File: src/rtl/traffic_pkg.sv
// Shared light encodings, direction codes and phase state for the intersection scheduler.
package traffic_pkg;

  localparam logic [2:0] LIGHT_RED    = 3'b100;
  localparam logic [2:0] LIGHT_YELLOW = 3'b010;
  localparam logic [2:0] LIGHT_GREEN  = 3'b001;

  localparam logic [1:0] DIR_N = 2'd0;
  localparam logic [1:0] DIR_W = 2'd1;
  localparam logic [1:0] DIR_S = 2'd2;
  localparam logic [1:0] DIR_E = 2'd3;

  typedef enum logic [1:0] {
    ST_ALL_RED = 2'd0,
    ST_GREEN   = 2'd1,
    ST_YELLOW  = 2'd2
  } phase_state_t;

  function automatic logic [3:0] dir_onehot(input logic [1:0] d);
    return 4'b0001 << d;
  endfunction

endpackage

File: src/rtl/traffic_rr_pick.sv
// Round-robin approach selector: first requesting approach after ptr, wrapping.
module traffic_rr_pick (
  input  logic [3:0] req,
  input  logic [1:0] ptr,
  output logic [1:0] grant_dir,
  output logic       any_req
);

  logic [1:0] cand;

  // Scan farthest-first so the nearest requester after ptr is the last to land.
  always_comb begin
    grant_dir = ptr;
    cand      = ptr;
    for (int k = 4; k >= 1; k--) begin
      cand = ptr + 2'(k);
      if (req[cand]) grant_dir = cand;
    end
  end

  assign any_req = |req;

endmodule

File: src/rtl/traffic_phase_scheduler.sv
// Demand-actuated four-way phase scheduler with min/max green and gap-out.
// Optional emergency preemption compiled in with EMERG_PREEMPT_EN.
module traffic_phase_scheduler
  import traffic_pkg::*;
#(
  parameter int unsigned MIN_GREEN    = 4,
  parameter int unsigned MAX_GREEN    = 8,
  parameter int unsigned YELLOW_TIME  = 3,
  parameter int unsigned ALL_RED_TIME = 2,
  parameter int unsigned CNT_W        = 4
) (
  input  logic       clk,
  input  logic       reset,
  input  logic [3:0] sense,
`ifdef EMERG_PREEMPT_EN
  input  logic [3:0] emerg_req,
`endif
  output logic [2:0] north_light,
  output logic [2:0] west_light,
  output logic [2:0] south_light,
  output logic [2:0] east_light,
  output logic [1:0] active_dir,
  output logic       phase_start
);

  localparam logic [CNT_W-1:0] CNT_MAX = '1;

  phase_state_t     state, state_nxt;
  logic [1:0]       dir, dir_nxt, ptr, ptr_nxt;
  logic [CNT_W-1:0] cnt, cnt_nxt;
  logic [3:0]       dmd, dmd_nxt, other;
  logic [1:0]       rr_dir;
  logic             rr_any;
  logic             emerg_any;
  logic [1:0]       emerg_dir;
  logic [2:0]       lamp;

  traffic_rr_pick u_rr_pick (
    .req       (dmd),
    .ptr       (ptr),
    .grant_dir (rr_dir),
    .any_req   (rr_any)
  );

`ifdef EMERG_PREEMPT_EN
  // Fixed-priority emergency target, N highest.
  always_comb begin
    emerg_any = |emerg_req;
    casez (emerg_req)
      4'b???1: emerg_dir = DIR_N;
      4'b??10: emerg_dir = DIR_W;
      4'b?100: emerg_dir = DIR_S;
      default: emerg_dir = DIR_E;
    endcase
  end
`else
  assign emerg_any = 1'b0;
  assign emerg_dir = DIR_N;
`endif

  always_ff @(posedge clk or negedge reset) begin
    if (!reset) begin
      state       <= ST_ALL_RED;
      dir         <= DIR_N;
      ptr         <= DIR_E;
      cnt         <= '0;
      dmd         <= '0;
      phase_start <= 1'b0;
    end else begin
      state       <= state_nxt;
      dir         <= dir_nxt;
      ptr         <= ptr_nxt;
      cnt         <= cnt_nxt;
      dmd         <= dmd_nxt;
      phase_start <= (state_nxt == ST_GREEN) && (state != ST_GREEN);
    end
  end

  always_comb begin
    state_nxt = state;
    dir_nxt   = dir;
    ptr_nxt   = ptr;
    other     = dmd & ~dir_onehot(dir);
    dmd_nxt   = dmd | sense;
    if (state == ST_GREEN) dmd_nxt = dmd_nxt & ~dir_onehot(dir);

    case (state)
      ST_ALL_RED: begin
        if (cnt >= CNT_W'(ALL_RED_TIME - 1)) begin
          if (emerg_any) begin
            state_nxt = ST_GREEN;
            dir_nxt   = emerg_dir;
            ptr_nxt   = emerg_dir;
          end else if (rr_any) begin
            state_nxt = ST_GREEN;
            dir_nxt   = rr_dir;
            ptr_nxt   = rr_dir;
          end
        end
      end
      ST_GREEN: begin
        if (emerg_any) begin
          if (emerg_dir != dir) state_nxt = ST_YELLOW;
        end else if ((other != 4'b0000) &&
                     (((cnt >= CNT_W'(MIN_GREEN - 1)) && !sense[dir]) ||
                      (cnt >= CNT_W'(MAX_GREEN - 1)))) begin
          state_nxt = ST_YELLOW;
        end
      end
      ST_YELLOW: begin
        if (cnt >= CNT_W'(YELLOW_TIME - 1)) state_nxt = ST_ALL_RED;
      end
      default: state_nxt = ST_ALL_RED;
    endcase

    if (state_nxt != state)  cnt_nxt = '0;
    else if (cnt == CNT_MAX) cnt_nxt = cnt;
    else                     cnt_nxt = cnt + CNT_W'(1);
  end

  // Lamp decode from registered state and direction.
  always_comb begin
    north_light = LIGHT_RED;
    west_light  = LIGHT_RED;
    south_light = LIGHT_RED;
    east_light  = LIGHT_RED;
    active_dir  = DIR_N;
    lamp        = (state == ST_GREEN) ? LIGHT_GREEN : LIGHT_YELLOW;
    if (state != ST_ALL_RED) begin
      active_dir = dir;
      case (dir)
        DIR_N:   north_light = lamp;
        DIR_W:   west_light  = lamp;
        DIR_S:   south_light = lamp;
        default: east_light  = lamp;
      endcase
    end
  end

endmodule

File: config.mk
export PLATFORM = asap7
export DESIGN_NAME = traffic_phase_scheduler
export DESIGN_NICKNAME = d
export VERILOG_FILES = /design/src/rtl/traffic_pkg.sv /design/src/rtl/traffic_rr_pick.sv /design/src/rtl/traffic_phase_scheduler.sv
export SDC_FILE = /design/constraint.sdc
export NUM_CORES = 1
export LEC_CHECK = 0
export BUFFER_PORTS_ARGS = -buffer_cell BUFx2_ASAP7_75t_R
export CAP_MARGIN = 20
export CORE_UTILIZATION = 62
export CORNER = BC
export CTS_BUF_LIST = BUFx8_ASAP7_75t_R
export CTS_CLUSTER_SIZE = 20
export DETAILED_ROUTE_END_ITERATION = 12
export PLACE_DENSITY_LB_ADDON = 0.25
export SLEW_MARGIN = 10
export SYNTH_ARGS = -nofsm -noshare
export SYNTH_HDL_FRONTEND = slang
export SYNTH_SLANG_ARGS = --single-unit
File: constraint.sdc
# times in ps, capacitances in fF
create_clock -name clk -period 358 [get_ports clk]
set_clock_uncertainty 10 [all_clocks]
set_input_delay 35.8 -clock clk [delete_from_list [all_inputs] [get_ports clk]]
set_output_delay 35.8 -clock clk [all_outputs]
set_load 2 [all_outputs]
* Yosys cells after proc, flatten, opt, wreduce, memory -nomap -nowiden
Index checks and enable logic that the tools add are counted.
Widths: inputs -> output; s select.
** Storage, ports and cells
- Output and inout bits :: 15
- Logic and storage cells :: 73
- Bits in registers :: 15
** Cells by class
- Reductions and logical operators :: 12
- Shift-type cells :: 1
- $lt $le $gt $ge :: 8
- Eq/ne operators :: 9
- Add/subtract/negate cells :: 4
- Bitwise logic cells :: 4
- Mux-type cells :: 29
** Operator list (number)
- $mux 3 :: 8
- $mux 2 :: 9
- $lt 2x3->1 const B :: 4
- $mux 4 :: 3
- $and 4x4->4 :: 2
- $bmux 1 s2 :: 4
- $ge 4x2->1 const B :: 2
- $eq 2x1->1 const B :: 3
- $pmux 2 s3 :: 1
- $add 2x2->2 const B :: 2
- $add 4x1->4 const B :: 1
- $eq 2x2->1 const B :: 2
- $eq 4x4->1 const B :: 1
- $ge 4x1->1 const B :: 1
- $ge 4x3->1 const B :: 1
- $logic_not 2->1 :: 2
- $mux 1 :: 4
- $not 4->4 :: 1
- $or 4x4->4 :: 1
- $reduce_bool 4->1 :: 1
- $reduce_or 4->1 :: 1
- $shl 1x2->4 const A :: 1
- $logic_and 1x1->1 :: 3
- $reduce_and 3->1 :: 1
- 8 further kinds :: 8

* Depth between registers and ports, before layout
Gate-level depths: netlist of the first run.
- Depth in word-level cells :: 10
- Depth in mapped cells :: 7

* Cells and area by module
From an unflattened synthesis of the first run, not the netlist that was laid out.
** Second synthesis, totals
- Cells, all modules :: 134
- Area total of the unflattened synthesis :: 16.373 um^2
** Modules (own cells, without submodules)
- traffic_phase_scheduler :: instances 1, seq. area each 5.686 um^2, cells each 119, area each 14.974 um^2
- traffic_rr_pick :: instances 1, seq. area each 0.000 um^2, cells each 15, area each 1.400 um^2

* Least setup slack after synthesis of the first run
Ideal clock, no wire load.
- Path kind :: flip-flop to flip-flop
- From :: reg dir[1]
- To :: reg cnt[2]
- Stages on the path, launching flop included :: 6
- Path buffers :: 0
- Clock period less this slack :: 191.0 ps
- Arrival :: 166.1 ps
- Path slack :: 167.0 ps
- Cells stage by stage :: DFFASRHQNx1 INVx1 AND2x2 AO221x2 AO211x2 AND4x2
** Between the ends
- Longest elaborated chain between the ends :: 10
- Elaborated cells between the ends (all ways) :: 15
- Classes of those cells :: eq/ne: 2; shift: 1; mux: 5; bitwise: 2; reduce/logical: 5
** RTL lines
- from (decl) :: line traffic_phase_scheduler.sv:29 : logic [1:0] dir, dir_nxt, ptr, ptr_nxt;
- from (signal assigned) :: line traffic_phase_scheduler.sv:71 : dir <= dir_nxt;
- $bmux 1 s2 :: line traffic_phase_scheduler.sv:105 : (((cnt >= CNT_W'(MIN_GREEN - 1)) && !sense[dir]) ||
- $mux 1 (not written as such) :: line traffic_phase_scheduler.sv:105
- $logic_not 1->1 :: line traffic_phase_scheduler.sv:105
- $logic_and 1x1->1 :: line traffic_phase_scheduler.sv:105
- $logic_or 1x1->1 :: line traffic_phase_scheduler.sv:105
- $logic_and 1x1->1 * :: line traffic_phase_scheduler.sv:104 : end else if ((other != 4'b0000) &&
- $mux 2 * :: line traffic_phase_scheduler.sv:104
- $pmux 2 s3 * :: line traffic_phase_scheduler.sv:87 : case (state)
- $ne 2x2->1 * :: line traffic_phase_scheduler.sv:116 : if (state_nxt != state) cnt_nxt = '0;
- $ne 2x2->1 (no source line) / $mux 4 (equally long branches)
- to (signal assigned) :: line traffic_phase_scheduler.sv:73 : cnt <= cnt_nxt;
- to (decl) :: line traffic_phase_scheduler.sv:30 : logic [CNT_W-1:0] cnt, cnt_nxt;
Mark *: on every way between the ends. The rest lies on a longest branch, timed or not. The select of a mux whose other input is x is not followed.
A chain may end at the register's enable or synchronous reset.

* Worst setup path after layout of the first run
- From :: reg dir[1]
- To :: out south_light[0]
** Between the ends
- Longest elaborated chain between the ends :: 3
** RTL lines
- $eq 2x2->1 :: line traffic_phase_scheduler.sv:131 : case (dir)
- $mux 3 :: line traffic_phase_scheduler.sv:131
- $mux 3 :: line traffic_phase_scheduler.sv:129 : if (state != ST_ALL_RED) begin
- to (decl) :: line traffic_phase_scheduler.sv:20 : output logic [2:0] south_light,
Every way passes these cells.

==> results of run 1 <==
[cells by family after synthesis]
kind of cell / Yosys count / share of synthesized area, %
AND/OR/NAND/NOR: 46 / 30.09
AO/OA/AOI/OAI: 29 / 22.10
buffers and inverters: 26 / 9.542
flip-flops: 15 / 37.97
other: 1 / 0.2921
[worst max-delay path, stage by stage (launching register included)]
cell and delay, ps:
DFFASRHQNx1 76, INVx1 35, AND2x2 23, AND2x2 17, BUFx2 15
[per-layer routing]
layer | wire length, um | global-route usage [%] | vias to the layer above
M1 | - | - | 452
M2 | 89 | 15.11 | 617
M3 | 161 | 17.30 | 86
M4 | 27 | 2.316 | 24
M5 | 14 | 3.327 | 0
M6 | 0 | 0 | 0
M7 | 0 | 0 | -
[layout by cell type, fill, tap and decap left out, drive strengths merged]
cell | netlist | final
BUF | 4 | 24
INV | 22 | 23
DFFASRHQN | 15 | 15
TIEHI | 1 | 15
AND3 | 12 | 12
AO21 | 12 | 12
AND2 | 9 | 9
OR3 | 9 | 9
NAND2 | 6 | 6
OAI21 | 4 | 4
NOR2 | 4 | 4
AO221 | 4 | 4
OA21 | 3 | 3
AND4 | 3 | 3
AOI21 | 2 | 2
OR2 | 2 | 2
AO33 | 1 | 1
AND5 | 1 | 1
AO211 | 1 | 1
AO22 | 1 | 1
AO32 | 1 | 1
[per-stage QoR]
| step | area [sq um] | util (%) |
|---|---|---|
| after floorplan | 15.59 | - |
| after global placement | 17.60 | 78.89 |
| after detailed placement | 17.60 | 78.89 |
| after CTS | 18.25 | 81.83 |
| after global routing | 18.25 | 81.83 |
| final | 18.25 | 81.83 |
[what timing repair did]
action,4_1_cts,5_1_grt
hold buffers,1,0
hold endpoints to repair,13,0
setup buffers,0,0
[power by group through the flow]
| stage | Sequential (mW) | Combinational (mW) | Clock [mW] |
|---|---|---|---|
| floorplan | 0.134 | 0.244 | 0 |
| global placement | 0.155 | 0.256 | 0 |
| detailed placement | 0.157 | 0.260 | 0 |
| CTS | 0.155 | 0.262 | 0.0614 |
| global route | 0.159 | 0.272 | 0.0633 |
| finish | 0.156 | 0.262 | 0.0612 |
[state kept, by name, summed over array words and instances, names as in the netlist]
register     flops
cnt              4
dir              2
dmd              4
phase_start      1
ptr              2
state            2
[how the worst min path moves through the flow]
stage	depth (start not counted)	start	end
final	3	sense[3]	dmd[3]
after global routing	3	sense[3]	dmd[3]
after CTS	3	sense[3]	dmd[3]
after detailed placement	1	reset	state[0]
after global placement	1	reset	state[1]
after floorplan	0	reset	ptr[0]
[final cells by class]
cell class | instances | area (sq um)
fill | 111 | 4.053
clock buffer | 3 | 0.5249
inverter | 22 | 0.9914
tie | 15 | 0.6561
clock inverter | 1 | 0.05832
timing repair buffer | 21 | 1.531
tap | 34 | 0.9914
sequential | 15 | 5.686
multi-input combinational | 75 | 7.815
==> flow_summary.ini, run 1 <==
[route]
drt-initial-drc-count = 36
drt_wl_total_um = 293
drc_errors = 0
route.detailed.wl_per_inst_um = 1.575
vias = 1179
avgViaCountPerCell = 6.339
ant_nets = 0
drt_first_pass_iters = 4

[synth]
synth_common_cells = 21 x INVx1, 15 x DFFASRHQNx1, 11 x AND3x1, 11 x AO21x1, 8 x AND2x2
synth-seq-cells = 15
synthDistinctLibCells = 32
async_flop_share_pct = 100.0
yosysMostFrequentCell = INVx1
syn_area_per_cell_sq_um = 0.1280
post-synth-top-area-fraction_pct = 37.97
synth_area_leaders = DFFASRHQNx1 38%, AND3x1 6.4%, AO21x1 6.4%, INVx1 6.1%, AND2x2 4.7%
netlist.top_cell.by_area = DFFASRHQNx1
yosys_warnings = 1
ys.flop_type = DFFASRHQNx1
postSynthCellCount = 117
netlist_area_sq_um = 14.97
ys_seq_area_share_pct = 37.97

[sta]
hold_viol = 0
fin_ws_ps = 112.3
timing.fmax_ghz = 4.069
rsz0062_at_grt = no
whs_ps = 5.619
fin_crit_sh_pct = 68.64
period_needed_ps = 245.7
tightest_slew_ps = 86.91
finalSetupViolCount = 0
fin_tns_setup_ps = 0
slew_headroom_pct = 72.84
final_max_slew_viol_count = 0

[floorplanning]
initial_utilization_pct = 67.13
num_rows = 17
die_y_um = 6.914
fp.dieW_um = 6.914
core_sq_um = 22.31
dieArea_sq_um = 47.80
io-pin-count = 21

[critical_path]
reg2regPathDepth = 5
cp-endpoint = south_light[0]
cp.arrival_ps = 200
reg2reg_from = dir[1]
cp_max_fo = 15
cp_data_required_time_ps = 312
endpoint_kind = primary output
start_kind = register
crit_path_start = dir[1]
r2r_slack_ps = 126
path_class = register to primary output
rr_endpoint = cnt[2]

[clocking]
ctsResizeCount = 0
root_buffer = BUFx8
h-tree-depth = 1
cts_tree = done
clk_latency_ps = 33
clock_path_buffers = 2
clk_pin_slew_ps = 10
cts_made_buffers = 3
cts.sinks = 15

[power_and_ir_drop]
p_seq_share_pct = 32.6
ir_drop_mv = 10.36
p_int_mw = 0.2758
p_leak_nw = 9.581
clkPwrFrac_pct = 12.8
power_mw = 0.4795
p_switching_mw = 0.2037
p_comb_share_pct = 54.6
pwr_density_cell_nw_per_um2 = 26270
swShare_pct = 42.48

[grt]
grt_usage_pct = 7.850
grt_start_max_net_pins = 16
grt_pass1_wl_um = 483
grt-ovfl-total = 0
grt_pass1_vias = 1068

[placed_design]
dp_cells = 181
portBuffers = 20
place_hpwl_um = 229.7
place_ws_ps = 129.5
gp_congestion = 0.4886

[hold_path]
hp-class = input pin to register

[final_layout]
fin_nets = 159
diodes = 0
drive_gt1_share_pct = 32.89
syn2layout_area_growth_pct = 21.91
final_cells = 186

[run]
cap_violations = 0

[run_status]
status = finished, final reports clean
Power figures use the tool's default switching activity.
==> run 2: changes to the inputs <==
--- a/config.mk
+++ b/config.mk
@@ -7,7 +7,7 @@
 export LEC_CHECK = 0
 export BUFFER_PORTS_ARGS = -buffer_cell BUFx2_ASAP7_75t_R
 export CAP_MARGIN = 20
-export CORE_UTILIZATION = 62
+export CORE_UTILIZATION = 52
 export CORNER = BC
 export CTS_BUF_LIST = BUFx8_ASAP7_75t_R
 export CTS_CLUSTER_SIZE = 20
==> constraint.sdc (replaced) <==
# times in ps, capacitances in fF
create_clock -name clk -period 200 [get_ports clk]
set_clock_uncertainty 10 [all_clocks]
set_input_delay 20 -clock clk [delete_from_list [all_inputs] [get_ports clk]]
set_output_delay 20 -clock clk [all_outputs]
set_load 2 [all_outputs]
==> run 2 against run 1 <==
  * Via count is 9.9% higher
  * Flip-flop and latch count stayed put
  * Register-to-register slack worse by 120 ps
  * Clock-buffer cell count stayed put
  * Hold slack worse by 3.0 ps
  * Sequential share of layout area is 2.7 points lower
  * Critical path depth stayed put
  * Largest cell class unchanged
==> flow_summary.ini, run 2 (same netlist as run 1, synthesis figures left out) <==
[critical_path]
slowest_delay_ps = 57
cp_data_required_time_ps = 170
reg2regPathDepth = 6
start_kind = register
path_cells = INVx1, BUFx3, AND3x1, BUFx2
cp_slowest_cell = DFFASRHQNx1
cp.arrival_ps = 168
path_buf_inv = 3
cp_max_fo = 7
cp_top_family = flip-flops
path_class = register to primary output
endpoint_kind = primary output
crit_cells = 4

[floorplanning]
die_y_um = 7.366
dieArea_sq_um = 54.26
initial_utilization_pct = 55.16
num_rows = 19
core_sq_um = 27.15
io-pin-count = 21
fp.dieW_um = 7.366

[final_layout]
final_cells = 208
layout_common_cells = 25 x BUFx2, 20 x INVx1, 15 x DFFASRHQNx1, 15 x TIEHIx1, 13 x BUFx3
layout_commonest_cell = BUFx2
drive_gt1_share_pct = 40.59
fin_nets = 177
syn2layout_area_growth_pct = 33.30
diodes = 0
top_regs = cnt x4, dmd x4

[route]
drt_wl_total_um = 327
wl_m4_um = 27
drt-initial-drc-count = 38
drt_first_pass_iters = 2
route.detailed.wl_per_inst_um = 1.572
wl_m2_um = 106
drc_errors = 0
vias = 1296
avgViaCountPerCell = 6.231
wl_m3_um = 178
ant_nets = 0

[placed_design]
portBuffers = 20
dp_cells = 195
gp_congestion = 0.4871
place_hpwl_um = 240.1
place_ws_ps = 7.841

[power_and_ir_drop]
p_int_mw = 0.5507
p_seq_share_pct = 26.4
p_comb_share_pct = 61.8
swShare_pct = 41.16
ir_drop_mv = 17.66
p_leak_nw = 11.01
pwr_density_cell_nw_per_um2 = 46890
clkPwrFrac_pct = 11.7
p_switching_mw = 0.3853

[sta]
whs_ps = 2.595
timing.fmax_ghz = 5.039
tightest_slew_ps = 52.35
finalSetupViolCount = 0
period_needed_ps = 198.5
fin_ws_ps = 1.532
rsz0062_at_grt = yes
final_max_slew_viol_count = 0
slew_headroom_pct = 83.64
fin_crit_sh_pct = 99.23
hold_viol = 0

[clocking]
root_buffer = BUFx8
cts_tree = done
clock_path_buffers = 2
clk_pin_slew_ps = 10
cts_made_buffers = 3
clk_latency_ps = 33
h-tree-depth = 1
cts.sinks = 15

[hold_path]
min_path_cells = 4
hp-class = input pin to register

[grt]
grt_pass1_wl_um = 524
grt_start_max_net_pins = 16
grt_pass1_vias = 1220
grt-ovfl-total = 0
grt_usage_pct = 7.876

[run_status]
status = finished, final reports clean

[run]
cap_violations = 0
run 2: cell types whose count changed in the layout (fill, tap and decap cells not counted):
cell    previous run  this run
BUFx3              0        13
BUFx2             21        25
BUFx6f             0         1
INVx1             21        20
INVx2              1         2
run 2: repair_timing:
| action | CTS | global route |
|---|---|---|
| resized for setup | 0 | 2 |
| endpoints found under the setup margin | 0 | 4 |
| hold buffers | 6 | 0 |
| setup buffers | 0 | 3 |
| endpoints found under the hold margin | 19 | 0 |
run 2: layout make-up:
class / instances / area [sq um]
timing repair buffer: 39 / 3.106
multi-input combinational: 75 / 7.815
inverter: 22 / 1.006
sequential: 15 / 5.686
clock buffer: 3 / 0.5249
tie: 15 / 0.6561
fill: 153 / 7.188
tap: 38 / 1.108
clock inverter: 1 / 0.05832
run 2: routing by layer:
layer	part of all wire [%]	track usage (%)
M7	0	0
M6	0	0
M5	4.3	2.716
M4	8.3	1.852
M3	54	17.76
M2	32	15.67
run 2: power by group through the flow:
| stage | clock [mW] | sequential (mW) | combinational [mW] |
|---|---|---|---|
| floorplan | 0 | 0.239 | 0.437 |
| global placement | 0 | 0.244 | 0.545 |
| detailed placement | 0 | 0.247 | 0.553 |
| CTS | 0.111 | 0.245 | 0.558 |
| global route | 0.114 | 0.251 | 0.600 |
| finish | 0.110 | 0.248 | 0.579 |
run 2: final timing paths:
kind                       startpoint       endpoint  slack (ps)
min in group asynchronous       reset       state[1]           6
max in group asynchronous       reset         ptr[1]         147
min reg2reg                    ptr[1]         ptr[1]          35
max                            dir[0]  west_light[0]           2
max reg2reg                    dir[1]         cnt[2]           5
min                          sense[2]         dmd[2]           3
run 2: worst register-to-register path: stages, from the launching register on:
cell	delay, ps
DFFASRHQNx1	42
BUFx6f	21
INVx1	15
AND2x2	19
AO221x2	23
AO211x2	26
AND4x2	26
run 2: per-stage QoR:
step	area, sq um	utilization [%]	power (mW)	TNS (ps)
CTS	19.67	72.45	0.9138	0
finish	19.96	73.52	0.9360	0
floorplan	15.59	-	0.6760	0
detailed placement	18.65	68.69	0.7996	0
global placement	18.65	68.69	0.7888	0
global route	19.96	73.52	0.9653	-2.602
==> run 3: changes to the inputs <==
--- a/config.mk
+++ b/config.mk
@@ -7,6 +7,7 @@
 export LEC_CHECK = 0
 export BUFFER_PORTS_ARGS = -buffer_cell BUFx2_ASAP7_75t_R
 export CAP_MARGIN = 20
+export CORE_ASPECT_RATIO = 1.5
 export CORE_UTILIZATION = 52
 export CORNER = BC
 export CTS_BUF_LIST = BUFx8_ASAP7_75t_R
==> run 3 against run 2 <==
  * Die area rose by 0.81%
  * Final cell count rose by 4.8%
  * Fmax rose by 1.6%
  * Core utilization fell by 1.4 points
  * Sequential power fell by 2%
  * Flip-flop and latch count did not move
  * Combinational power fell by 2%
  * Sequential share of layout area fell by 0.33 points
  * Total power fell by 1.9%
  * Non-clock buffer count did not move
  * Clock-buffer cell count did not move
  * Via count fell by 1.9%
  * Critical path type unchanged
  * Largest cell class unchanged
==> flow_summary.ini, run 3 (same netlist as run 1, synthesis figures left out) <==
[run_status]
status = finished, final reports clean

[clocking]
clk_latency_ps = 33
clk_pin_slew_ps = 10
root_buffer = BUFx8
h-tree-depth = 1
postCtsSetupBuffers = 0
cts.sinks = 15
clock_path_buffers = 2
cts_made_buffers = 3
cts_tree = done

[sta]
tightest_slew_ps = 47.78
hold_viol = 0
rsz0062_at_grt = no
timing.fmax_ghz = 5.118
finalSetupViolCount = 0
period_needed_ps = 195.4
fin_crit_sh_pct = 97.69
fin_tns_setup_ps = 0
slew_headroom_pct = 85.07
final_max_slew_viol_count = 0

[route]
ant_nets = 0
drt_wl_total_um = 315
drc_errors = 0
vias = 1271
drt_first_pass_iters = 4
route.detailed.wl_per_inst_um = 1.445
drt-initial-drc-count = 33
avgViaCountPerCell = 5.830

[final_layout]
fin_nets = 177
drive_gt1_share_pct = 40.00
nFillCells = 176
fin_util_pct = 72.14
diodes = 0
top_regs = cnt x4, dmd x4
layout_commonest_cell = BUFx2
syn2layout_area_growth_pct = 34.86
fin_area_sq_um = 20.19
layout_common_cells = 28 x BUFx2, 21 x INVx1, 15 x DFFASRHQNx1, 15 x TIEHIx1

[grt]
grt_start_max_net_pins = 16
grt_usage_pct = 7.459
grt_pass1_vias = 1223
grt-ovfl-total = 0
grt_pass1_wl_um = 532

[critical_path]
start_kind = register
reg2regPathDepth = 6
slowest_delay_ps = 56
crit_cells = 4
cp_data_required_time_ps = 170
path_buf_inv = 3
r2r_slack_ps = 6
cp.arrival_ps = 165
endpoint_kind = primary output
rr_endpoint = cnt[2]
path_class = register to primary output
cp_slowest_cell = DFFASRHQNx1
reg2reg_from = dir[1]
cp_top_family = flip-flops
path_cells = BUFx3, OR3x4, INVx1, BUFx2
cp_max_fo = 6

[floorplanning]
core_sq_um = 27.99
dieArea_sq_um = 54.70
die_y_um = 8.572
fp.dieW_um = 6.381
initial_utilization_pct = 53.49
io-pin-count = 21
num_rows = 24

[hold_path]
hp-class = input pin to register
min_path_cells = 4
hold_path.startpoint = sense[2]
worstHoldEndpoint = dmd[2]

[placed_design]
place_area_sq_um = 19.03
place_hpwl_um = 248.1
portBuffers = 20
gp_congestion = 0.5324

[power_and_ir_drop]
pwr_density_cell_nw_per_um2 = 45490
p_leak_nw = 10.92
ir_drop_mv = 13.63
power_mw = 0.9186

[run]
cap_violations = 0
[run 3: worst max path at each step]
| stage | from | end |
|---|---|---|
| after floorplan | dir[1] | cnt[2] |
| after global placement | dir[0] | cnt[2] |
| after CTS | dir[0] | cnt[2] |
| after detailed placement | dir[0] | cnt[2] |
| final | dir[0] | east_light[1] |
| after global routing | dir[0] | east_light[1] |
[run 3: what timing repair did]
item | 4_1_cts | 5_1_grt
endpoints found under the hold margin | 19 | 0
resized for setup | 0 | 1
setup endpoints to repair | 0 | 2
hold buffers | 8 | 0
[run 3: final cells by class]
| type | instances | area (sq um) | share of cell area [%] |
|---|---|---|---|
| clock buffer | 3 | 0.5249 | 2.599 |
| sequential | 15 | 5.686 | 28.16 |
| multi-input combinational | 75 | 7.815 | 38.70 |
| clock inverter | 1 | 0.04374 | 0.2166 |
| tap | 48 | 1.400 | 6.931 |
| inverter | 22 | 1.006 | 4.982 |
| tie | 15 | 0.6561 | 3.249 |
| timing repair buffer | 39 | 3.062 | 15.16 |
[run 3: power by group]
part           total, mW  internal, mW  switching [mW]
sequential         0.242         0.181          0.0608
clock              0.107        0.0690          0.0377
combinational      0.570         0.292           0.278
[run 3: worst reg2reg max path: cells and delay by family, from the launching register on]
family                 cells  stage delay [ps]
and+or+nand+nor            2               44
buffers and inverters      2               37
DFF                        1               42
AOI/OAI and AO/OA          2               49
[run 3: routing by layer]
layer | vias up | global-route usage (%) | wire [um]
M1 | 488 | - | -
M2 | 677 | 13.71 | 93
M6 | 0 | 0 | 0
M5 | 0 | 2.994 | 12
M4 | 20 | 1.673 | 25
M7 | - | 0 | 0
M3 | 86 | 17.30 | 183
[run 3: stage by stage]
step	setup slack, ps	hold slack, ps	cells
finish	4.630	2.878	218
global route	1.314	3.717	218
CTS	3.220	2.352	218
detailed placement	5.335	16.14	206
global placement	7.461	15.98	206
floorplan	9.028	-15.79	131
